**src/rtl/memory_cycle.sv**
```systemverilog
// memory_cycle: memory pipeline stage of the 18-bit processor.
//   Takes the E/M register outputs and runs loads and stores against an
//   external data memory over a req/ready handshake. Holds the M/W register
//   and drives the write-back signals, including the forwarded ResultW.
//   While an access is outstanding it asserts StallM to freeze upstream.
//
// Optional build macro: MEM_TIMEOUT_EN. When defined, an access that stays
//   in WAIT for TIMEOUT cycles without mem_ready is aborted and the sticky
//   mem_err flag is set. When undefined, WAIT lasts until mem_ready and
//   mem_err is tied to 0.
//
// Ports:
//   clk, rst                 clock (rising edge), synchronous active-low reset
//   RegWriteM, MemWriteM,
//   ResultSrcM, RD_M,
//   PCPlus4M, WriteDataM,
//   ALU_ResultM, RGB_M       E/M register outputs (ALU_ResultM is the address)
//   mem_req, mem_we,
//   mem_addr, mem_wdata      request side of the memory handshake
//   mem_rdata, mem_ready     response side (rdata valid when ready)
//   StallM                   freezes PC, F/D, D/E and E/M registers
//   RegWriteW, ResultSrcW,
//   RD_W, ReadDataW,
//   ALU_ResultW, PCPlus4W,
//   RGB_W                    M/W register outputs
//   ResultW                  ResultSrcW ? ReadDataW : ALU_ResultW
//   mem_err                  sticky timeout flag
module memory_cycle #(
  parameter int DATA_W  = 18,
  parameter int TIMEOUT = 15
) (
  input  logic              clk,
  input  logic              rst,
  input  logic              RegWriteM,
  input  logic              MemWriteM,
  input  logic              ResultSrcM,
  input  logic [4:0]        RD_M,
  input  logic [DATA_W-1:0] PCPlus4M,
  input  logic [DATA_W-1:0] WriteDataM,
  input  logic [DATA_W-1:0] ALU_ResultM,
  input  logic [1:0]        RGB_M,
  output logic              mem_req,
  output logic              mem_we,
  output logic [DATA_W-1:0] mem_addr,
  output logic [DATA_W-1:0] mem_wdata,
  input  logic [DATA_W-1:0] mem_rdata,
  input  logic              mem_ready,
  output logic              StallM,
  output logic              RegWriteW,
  output logic              ResultSrcW,
  output logic [4:0]        RD_W,
  output logic [DATA_W-1:0] ReadDataW,
  output logic [DATA_W-1:0] ALU_ResultW,
  output logic [DATA_W-1:0] PCPlus4W,
  output logic [1:0]        RGB_W,
  output logic [DATA_W-1:0] ResultW,
  output logic              mem_err
);

  typedef enum logic {S_IDLE, S_WAIT} state_t;

  typedef struct packed {
    logic              reg_write;
    logic              result_src;
    logic [4:0]        rd;
    logic [DATA_W-1:0] read_data;
    logic [DATA_W-1:0] alu_result;
    logic [DATA_W-1:0] pc_plus4;
    logic [1:0]        rgb;
  } mw_t;

  state_t state_q, state_d;
  mw_t    mw_q, mw_d;
  logic   access, req, stall, done, abort;

  assign access = MemWriteM | ResultSrcM;

`ifdef MEM_TIMEOUT_EN
  localparam int CW = $clog2(TIMEOUT + 1);
  localparam logic [CW-1:0] CNT_LAST = CW'(TIMEOUT - 1);

  logic [CW-1:0] wait_cnt;
  logic          err_q;

  // wait_cnt holds the number of WAIT cycles already spent, so the abort
  // fires in the TIMEOUT-th WAIT cycle unless ready arrives in it.
  assign abort = (state_q == S_WAIT) & ~mem_ready & (wait_cnt == CNT_LAST);

  always_ff @(posedge clk) begin
    if (!rst) begin
      wait_cnt <= '0;
      err_q    <= 1'b0;
    end else begin
      if ((state_q == S_WAIT) && stall) wait_cnt <= wait_cnt + 1'b1;
      else                              wait_cnt <= '0;
      if (abort) err_q <= 1'b1;
    end
  end

  assign mem_err = err_q;
`else
  assign abort   = 1'b0;
  assign mem_err = 1'b0;
`endif

  // Reset overrides the request combinationally so an in-flight access is
  // dropped; in WAIT the request is held even though access is stable anyway.
  assign req   = rst & (access | (state_q == S_WAIT)) & ~abort;
  assign stall = req & ~mem_ready;
  assign done  = req & mem_ready;

  assign mem_req   = req;
  assign mem_we    = req & MemWriteM;
  assign mem_addr  = ALU_ResultM;
  assign mem_wdata = WriteDataM;
  assign StallM    = stall;

  always_comb begin
    state_d = stall ? S_WAIT : S_IDLE;

    mw_d.reg_write  = RegWriteM;
    mw_d.result_src = ResultSrcM;
    mw_d.rd         = RD_M;
    // Read data only lands for a pure load; a combined load+store is a store.
    mw_d.read_data  = (done && ResultSrcM && !MemWriteM) ? mem_rdata : '0;
    mw_d.alu_result = ALU_ResultM;
    mw_d.pc_plus4   = PCPlus4M;
    mw_d.rgb        = RGB_M;

    if (stall) begin
      mw_d = '0;
    end else if (abort) begin
      mw_d.reg_write = 1'b0;
      mw_d.read_data = '0;
    end
  end

  always_ff @(posedge clk) begin
    if (!rst) begin
      state_q <= S_IDLE;
      mw_q    <= '0;
    end else begin
      state_q <= state_d;
      mw_q    <= mw_d;
    end
  end

  assign RegWriteW   = mw_q.reg_write;
  assign ResultSrcW  = mw_q.result_src;
  assign RD_W        = mw_q.rd;
  assign ReadDataW   = mw_q.read_data;
  assign ALU_ResultW = mw_q.alu_result;
  assign PCPlus4W    = mw_q.pc_plus4;
  assign RGB_W       = mw_q.rgb;
  assign ResultW     = mw_q.result_src ? mw_q.read_data : mw_q.alu_result;

endmodule

```
**config.mk**
```make
export PLATFORM = asap7
export DESIGN_NAME = memory_cycle
export DESIGN_NICKNAME = d
export VERILOG_FILES = /design/src/rtl/memory_cycle.sv
export SDC_FILE = /design/constraint.sdc
export NUM_CORES = 1
export LEC_CHECK = 0
export ABC_AREA = 1
export BUFFER_PORTS_ARGS = -buffer_cell BUFx4_ASAP7_75t_R
export CELL_PAD_IN_SITES_DETAIL_PLACEMENT = 0
export CELL_PAD_IN_SITES_GLOBAL_PLACEMENT = 1
export CORE_MARGIN = 1.5
export CORE_UTILIZATION = 32
export CORNER = TC
export CTS_BUF_LIST = BUFx16f_ASAP7_75t_R
export DETAILED_ROUTE_END_ITERATION = 10
export PLACE_DENSITY = 0.95
export SLEW_MARGIN = 0
export SYNTH_ARGS = -nofsm -noshare
export SYNTH_HDL_FRONTEND = slang
export SYNTH_SLANG_ARGS = --single-unit
```
**constraint.sdc**
```tcl
# times in ps, capacitances in fF
create_clock -name clk -period 540 [get_ports clk]
set_input_delay 54 -clock clk [delete_from_list [all_inputs] [get_ports clk]]
set_output_delay 54 -clock clk [all_outputs]
set_load 5 [all_outputs]
```
==> results_dict.tcl, run 1 <==
set metrics [dict create \
    fin_crit_sh_pct 60.3 \
    drc 0 \
    dp_hpwl_um 768 \
    track_usage_pct 5.72 \
    async_reset_ff_share_pct 0 \
    first_pass_iters 2 \
    cts_tree "built" \
    crit_start "ResultSrcW" \
    die_height_um 13.9 \
    avgSynthCellArea_sq_um 0.108 \
    num_vias 2646 \
    finalHoldViolCount 0 \
    drv_cap 0 \
    max_stage_delay_ps 75 \
    cts_resized 0 \
    worst_slew_pin_slew_ps 217 \
    seq_area_sq_um 18.7 \
    route.antenna.remaining_nets 0 \
    die_x_um 13.9 \
    fin_setup_tns_ps 0 \
    slew_violations 0 \
    status "finished, final reports clean" \
    leakage_nw 56.1 \
    yosysTopAreaCellShare_pct 49.5 \
    row_count 39 \
    insertion_delay_ps 46 \
    numPortBuffers 168 \
    place_inst 549 \
    min_from "mem_rdata[3]" \
    initial_core_util_pct 33.1 \
    startpoint_type "register" \
    syn_to_final_growth_pct 50.8 \
    cts_num_sinks 64 \
    grt_max_degree 32 \
    synth_ff_type "DFFHQNx1" \
    yosysWarnings 1 \
    timing.rr.start "state_q" \
    via_per_inst 4.68 \
    rsz0062_at_grt "no" \
    clock_tree.root_cell "BUFx16f" \
    setup_viol 0 \
    routedWlPerCell_um 1.53 \
    critical_path.slowest_cell "DFFHQNx1" \
    synth_nets 433 \
    numCtsBuffers 9 \
    reg2reg_depth 5 \
    grt_pass1_vias 2839 \
    r2r-end "ALU_ResultW[3]" \
    drt-total-wl_um 866 \
    whs_endpoint "ReadDataW[3]" \
    netlist_instances 348 \
    synthTopCellsByCount "INVx1 (128), NOR2x1 (81), DFFHQNx1 (64)" \
    crit_path_end_kind "output pin" \
    ys_ff_latch 64 \
    fin_crit_ps 325 \
    r2r_slack_ps 255 \
    cts_setup_buffers 0 \
    clockBufferDepth 2 \
    synth.cell_area_sq_um 37.7 \
    ctsHoldBuffers 0 \
    grt_pass1_wl_um 1390 \
    cp.required_ps 486 \
    slew_headroom_pct 32.3 \
    ys_top_cells_by_area "DFFHQNx1 (50%), NOR2x1 (19%), INVx1 (15%)" \
    max_freq_mhz 3070 \
    ys_seq_area_share_pct 49.5 \
    n_fill_cell 601 \
    peakVddDrop_v 0.00383 \
    power.density_mw_per_mm2 6990 \
    synth_most_common_cell "INVx1" \
    overflow 0 \
    finalNonFillerCells 565 \
    gp_congestion 0.539 \
    drive_above_1_share_pct 39.0 \
    nets 567 \
    drt_iter0_drc 33 \
    clk_transition_reported_paths_ps 10 \
    yosys.area.top_type "DFFHQNx1" \
    critPathArrivalTime_ps 271 \
    yosysUniqueCellTypes 15 \
    htree_levels 3 \
    io-pin-count 206 \
    hp-class "primary input to register" \
    finalClockSkew_ps 3.36 \
    critPathKind "register to output pin" \
    worstPathCellList "BUFx3 -> NOR2x1 -> AO21x1 -> BUFx4" \
    min_path_cells 3 \
    antenna_cells 0 \
    dieArea_sq_um 192 \
    multi_input_area_sq_um 9.59 \
    coreArea_sq_um 114 \
    worstPathMaxFanout 31 \
]
layout make-up:
class                   instances  share of cell area [%]
well taps                      78                    4.00
flip-flops and latches         64                    32.8
tie cells                       1                  0.0769
clock buffers                   9                    5.08
inverters                     128                    9.85
repair buffers                170                    30.6
clock inverters                 7                   0.718
multi-input cells             108                    16.9
critical path, delay by kind of cell (launching register included):
kind	cells	cell delay, ps
simple gates	1	25
buf+inv	2	93
flops	1	75
compound gates	1	25
layer usage:
metal	vias to the layer above	GRT usage, %	wire length (um)
M1	1163	-	-
M2	1157	9.95	286
M3	216	9.59	330
M4	94	5.93	178
M5	16	3.07	69
M6	0	0.288	1
M7	-	0	0
metrics by stage:
stage                     hold WS (ps)  cell area, sq um  total power, mW  utilization (%)  setup WS, ps
after floorplan                   59.0              37.7            0.198                -           313
after global placement            85.0              53.6            0.223             47.1           247
after detailed placement          85.2              53.6            0.223             47.1           242
after CTS                         34.9              56.8            0.401             50.0           210
after global routing              33.7              56.8            0.409             50.0           198
final                             36.3              56.8            0.397             50.0           215
logic make-up (layout without fill, tap and decap cells):
kind of cell | after synthesis | count (layout) | synth area share [%]
flops | 64 | 64 | 49.5
simple gates | 85 | 85 | 19.9
other cells | 1 | 1 | 0.116
compound gates | 23 | 23 | 5.53
buf+inv | 175 | 314 | 24.9
report_power, final:
part           internal (mW)  switching [mW]  total (mW)
sequential             0.148         0.00205       0.150
clock                  0.117          0.0610       0.178
combinational         0.0323          0.0368      0.0692
total                  0.297          0.0999       0.397
registers in the layout, summed over array words and instances (netlist names):
| register | flops |
|---|---|
| ALU_ResultW | 18 |
| PCPlus4W | 18 |
| RD_W | 5 |
| RGB_W | 2 |
| ReadDataW | 18 |
| RegWriteW | 1 |
| ResultSrcW | 1 |
| state_q | 1 |
worst max-delay path by stage:
stage	end	slack (ps)
2_1_floorplan	ResultW[10]	313
3_3_place_gp	ResultSrcW	247
3_5_place_dp	PCPlus4W[3]	242
4_1_cts	ResultW[10]	210
5_1_grt	ResultW[10]	198
6_report	ResultW[15]	215
layout by cell type, fill, tap and decap left out:
cell type,synthesis,final
BUFx16f,0,9
INVx2,0,7
NOR2x1,81,81
OAI21x1,1,1
NOR3x1,1,1
AND2x2,1,1
BUFx6f,4,1
BUFx3,2,1
AO21x1,19,19
BUFx4,0,168
DFFHQNx1,64,64
OR3x1,1,1
INVx1,128,128
NAND2x1,1,1
TIELOx1,1,1
OA21x2,3,3
No activity file was read; power rests on OpenSTA's default activity.
==> run 2, diff against run 1 <==
--- a/config.mk
+++ b/config.mk
@@ -10,11 +10,11 @@
 export CELL_PAD_IN_SITES_DETAIL_PLACEMENT = 0
 export CELL_PAD_IN_SITES_GLOBAL_PLACEMENT = 1
 export CORE_MARGIN = 1.5
-export CORE_UTILIZATION = 32
+export CORE_UTILIZATION = 27
 export CORNER = TC
 export CTS_BUF_LIST = BUFx16f_ASAP7_75t_R
 export DETAILED_ROUTE_END_ITERATION = 10
-export PLACE_DENSITY = 0.95
+export PLACE_DENSITY = 0.88
 export SLEW_MARGIN = 0
 export SYNTH_ARGS = -nofsm -noshare
 export SYNTH_HDL_FRONTEND = slang
==> constraint.sdc (replaced) <==
# times in ps, capacitances in fF
create_clock -name clk -period 280 [get_ports clk]
set_input_delay 28 -clock clk [delete_from_list [all_inputs] [get_ports clk]]
set_output_delay 28 -clock clk [all_outputs]
set_load 5 [all_outputs]
==> run 2 against run 1 <==
  * Non-clock buffer count rose by 3
  * Clock skew fell by 0.13 ps
  * Sequential cell count did not move
  * Sequential power rose by 93%
  * Sequential share of layout area fell by 0.28 points
  * Register-to-register slack got worse by 170 ps
  * Critical path type unchanged
  * Largest cell class unchanged
==> results_dict.tcl, run 2 (synthesis gave the netlist of run 1 again) <==
set metrics [dict create \
    worst_slew_pin_slew_ps 105 \
    status "finished, final reports clean" \
    drc 0 \
    cts_resized 0 \
    dp_hpwl_um 804 \
    route.antenna.remaining_nets 0 \
    rsz0062_at_grt "no" \
    initial_core_util_pct 27.6 \
    via_per_inst 4.74 \
    cts_num_sinks 64 \
    finalHoldViolCount 0 \
    cts_tree "built" \
    hp-class "primary input to register" \
    overflow 0 \
    ctsHoldBuffers 0 \
    power.density_mw_per_mm2 13400 \
    antenna_cells 0 \
    peakVddDrop_v 0.00369 \
    setup_viol 0 \
    grt_use_m4_pct 4.67 \
    r2r_slack_ps 81 \
    dieArea_sq_um 219 \
    leakage_nw 56.6 \
    critPathArrivalTime_ps 229 \
    fin_setup_tns_ps 0 \
    finalClockSkew_ps 3.24 \
    grt.busiest_layer "M3" \
    grt_pass1_vias 2830 \
    slew_headroom_pct 67.1 \
    r2r-end "ALU_ResultW[16]" \
    drt-total-wl_um 912 \
    crit_end "ResultW[10]" \
    slew_violations 0 \
    mostFrequentLayoutCell "BUFx4" \
    clock_tree.root_cell "BUFx16f" \
    insertion_delay_ps 47 \
    grt_pass1_wl_um 1370 \
    track_usage_pct 5.15 \
    n_fill_cell 685 \
    final_cell_mix "BUFx4 (168), INVx1 (131), NOR2x1 (81), DFFHQNx1 (64), AO21x1 (19)" \
    place_inst 560 \
    fin_crit_ps 257 \
    row_count 43 \
    first_pass_iters 2 \
    whs_ps 9.78 \
    drt_iter0_drc 56 \
    gp_congestion 0.541 \
    wl_m4_um 168 \
    drv_cap 0 \
    crit_path_end_kind "output pin" \
    syn_to_final_growth_pct 52.1 \
    use_m3_pct 9.32 \
    io-pin-count 206 \
    clk_transition_reported_paths_ps 10 \
    wl_m3_um 366 \
    reg2reg_depth 5 \
    numPortBuffers 168 \
    numCtsBuffers 9 \
    startpoint_type "register" \
    num_vias 2733 \
    cts_setup_buffers 0 \
    crit_start "ResultSrcW" \
    timing.rr.start "state_q" \
    coreArea_sq_um 137 \
    critPathKind "register to output pin" \
    cp.required_ps 252 \
    routedWlPerCell_um 1.58 \
    die_x_um 14.8 \
    die_height_um 14.8 \
    clockBufferDepth 2 \
    m2_length_um 299 \
    grt_max_degree 45 \
    nets 570 \
    worstPathMaxFanout 21 \
    htree_levels 3 \
    power.total_mw 0.766 \
    finalNonFillerCells 576 \
    drive_above_1_share_pct 38.8 \
    max_freq_mhz 3890 \
    m2_usage_pct 8.63 \
    fin_crit_sh_pct 91.8 \
]
[run 2: routing by layer]
| layer | vias up | share of wire [%] |
|---|---|---|
| M1 | 1169 | - |
| M2 | 1222 | 33 |
| M3 | 216 | 40 |
| M4 | 120 | 18 |
| M5 | 6 | 8.4 |
| M6 | 0 | 0 |
| M7 | - | 0 |
[run 2: critical path, cell delays in order (launching register included)]
cell and delay [ps]:
DFFHQNx1 57, BUFx3 43, NOR2x1 22, AO21x1 25, BUFx4 31
[run 2: metrics by stage]
step,setup WS (ps),instance area (sq um),utilization [%]
floorplan,78.6,37.7,-
global placement,76.6,54.0,39.5
detailed placement,72.7,54.0,39.5
CTS,22.0,57.3,41.9
global route,12.6,57.3,41.9
finish,22.9,57.3,41.9
[run 2: power by group]
group          switching (mW)  internal (mW)
logic                  0.0715         0.0625
registers             0.00369          0.285
clock network           0.117          0.226
[run 2: worst min-delay path by stage]
stage                         from        endpoint  slack, ps  depth (start not counted)
detailed placement  WriteDataM[11]   mem_wdata[11]         56                          0
global placement    WriteDataM[11]   mem_wdata[11]         56                          0
finish                mem_rdata[2]    ReadDataW[2]         10                          3
CTS                    PCPlus4M[8]     PCPlus4W[8]          8                          3
floorplan           ALU_ResultM[0]  ALU_ResultW[0]         33                          2
global route           PCPlus4M[3]     PCPlus4W[3]          9                          3
[run 2: final cells by class]
class                   instances  area, sq um  share of cell area, %
repair buffers                173         17.6                   30.8
inverters                     128         5.60                   9.77
well taps                      86         2.51                   4.37
multi-input cells             108         9.59                   16.7
clock inverters                 7        0.394                  0.687
clock buffers                   9         2.89                   5.04
tie cells                       1       0.0437                 0.0763
flip-flops and latches         64         18.7                   32.6
==> run 3, diff against run 2 <==
--- a/config.mk
+++ b/config.mk
@@ -9,6 +9,7 @@
 export BUFFER_PORTS_ARGS = -buffer_cell BUFx4_ASAP7_75t_R
 export CELL_PAD_IN_SITES_DETAIL_PLACEMENT = 0
 export CELL_PAD_IN_SITES_GLOBAL_PLACEMENT = 1
+export CORE_ASPECT_RATIO = 1.75
 export CORE_MARGIN = 1.5
 export CORE_UTILIZATION = 27
 export CORNER = TC
==> run 3 against run 2 <==
  * Critical path depth unchanged
  * Setup slack improved by 6.2 ps
  * Utilization increased by 0.80 points
  * Clock-buffer cell count increased by 2
  * Die area increased by 1.3%
  * Sequential power about the same
  * First-iteration DRC count decreased by 59%
  * Critical endpoint is now ResultW[14]
==> results_dict.tcl, run 3 (synthesis gave the netlist of run 1 again) <==
set metrics [dict create \
    drt-total-wl_um 924 \
    coreArea_sq_um 137 \
    fin_setup_tns_ps 0 \
    n_fill_cell 733 \
    cp.required_ps 252 \
    row_count 57 \
    fin_crit_sh_pct 89.6 \
    die_x_um 11.9 \
    critPathArrivalTime_ps 223 \
    status "finished, final reports clean" \
    antenna_cells 0 \
    place_inst 587 \
    finalClockSkew_ps 3.15 \
    cts_tree "built" \
    cts_resized 0 \
    clockBufferDepth 2 \
    power.net_switching_mw 0.201 \
    critPathKind "register to output pin" \
    worstPathMaxFanout 37 \
    setup_viol 0 \
    drv_cap 0 \
    via_per_inst 4.44 \
    swShare_pct 24.4 \
    dieArea_sq_um 222 \
    slew_violations 0 \
    final_cell_mix "BUFx4 (168), INVx1 (129), NOR2x1 (81), DFFHQNx1 (64), AO21x1 (19)" \
    overflow 0 \
    dp_hpwl_um 819 \
    clk_transition_reported_paths_ps 12 \
    ctsHoldBuffers 0 \
    drc 0 \
    max_freq_mhz 3990 \
    clock_power_share_pct 48.5 \
    seq_power_share_pct 35.2 \
    numPortBuffers 168 \
    crit_path_end_kind "output pin" \
    grt_pass1_vias 2822 \
    fin_area_sq_um 58.6 \
    numCtsBuffers 9 \
    worst_slew_pin_slew_ps 105 \
    num_vias 2680 \
    die_height_um 18.6 \
    finalHoldViolCount 0 \
    hp-class "primary input to register" \
    leakage_nw 57.4 \
    power.density_mw_per_mm2 14000 \
    pwr-share-comb_pct 16.3 \
    mostFrequentLayoutCell "BUFx4" \
    io-pin-count 206 \
    startpoint_type "register" \
    whs_ps 7.23 \
    finalNonFillerCells 603 \
    drt_iter0_drc 23 \
    cts_setup_buffers 0 \
    cts_num_sinks 64 \
    drive_above_1_share_pct 39.1 \
    rsz0062_at_grt "no" \
    internal-power_mw 0.620 \
    grt_pass1_wl_um 1380 \
    route.antenna.remaining_nets 0 \
    nets 569 \
    fin_crit_ps 251 \
    grt_max_degree 38 \
    clock_tree.root_cell "BUFx16f" \
    syn_to_final_growth_pct 55.5 \
    first_pass_iters 4 \
    initial_core_util_pct 27.5 \
    track_usage_pct 5.13 \
    insertion_delay_ps 46 \
    gp_congestion 0.538 \
    slew_headroom_pct 67.2 \
    place_area_sq_um 54.8 \
    peakVddDrop_v 0.00435 \
    htree_levels 3 \
    fin_util_pct 42.7 \
    routedWlPerCell_um 1.53 \
]
[run 3: cell types whose count changed in the layout (fill, tap and decap cells not counted)]
cell     previous run  this run
BUFx3               4         3
BUFx16f             9        11
INVx1             131       129
[run 3: worst paths after layout]
kind                            startpoint  slack, ps  cells past startpoint        endpoint
worst max-delay path            ResultSrcW         29                      4     ResultW[14]
worst min-delay path              RGB_M[1]          7                      3        RGB_W[1]
worst max register to register     state_q         87                      5  ALU_ResultW[3]
worst min register to register     state_q         95                      3         state_q
[run 3: metrics by stage]
stage / power, mW / worst slack, ps
5_1_grt: 0.843 / 21.5
3_5_place_dp: 0.430 / 71.5
6_report: 0.821 / 29.1
3_3_place_gp: 0.430 / 73.7
4_1_cts: 0.829 / 28.5
2_1_floorplan: 0.382 / 78.6
[run 3: power by group through the flow]
stage	clock network [mW]	registers, mW	logic [mW]
after global placement	0	0.295	0.135
final	0.398	0.289	0.134
after global routing	0.415	0.289	0.139
after detailed placement	0	0.295	0.136
after CTS	0.404	0.289	0.136
after floorplan	0	0.294	0.0878
[run 3: routing by layer]
metal / GRT usage (%) / part of all wire (%) / wire length [um]
M4: 3.55 / 15 / 140
M3: 9.65 / 42 / 387
M5: 4.17 / 13 / 117
M6: 0.0289 / 0 / 0
M2: 8.14 / 30 / 278
M7: 0 / 0 / 0
[run 3: critical path: stages (launching register included)]
cell and delay [ps]:
DFFHQNx1 52, BUFx6f 37, NOR2x1 22, AO21x1 25, BUFx4 31
[run 3: area by class of cell]
| type | count | area (sq um) | share of cell area [%] |
|---|---|---|---|
| flip-flops and latches | 64 | 18.7 | 31.8 |
| clock buffers | 11 | 3.53 | 6.02 |
| tie cells | 1 | 0.0437 | 0.0746 |
| repair buffers | 172 | 17.6 | 30.0 |
| clock inverters | 5 | 0.306 | 0.522 |
| multi-input cells | 108 | 9.59 | 16.4 |
| well taps | 114 | 3.32 | 5.67 |
| inverters | 128 | 5.60 | 9.55 |
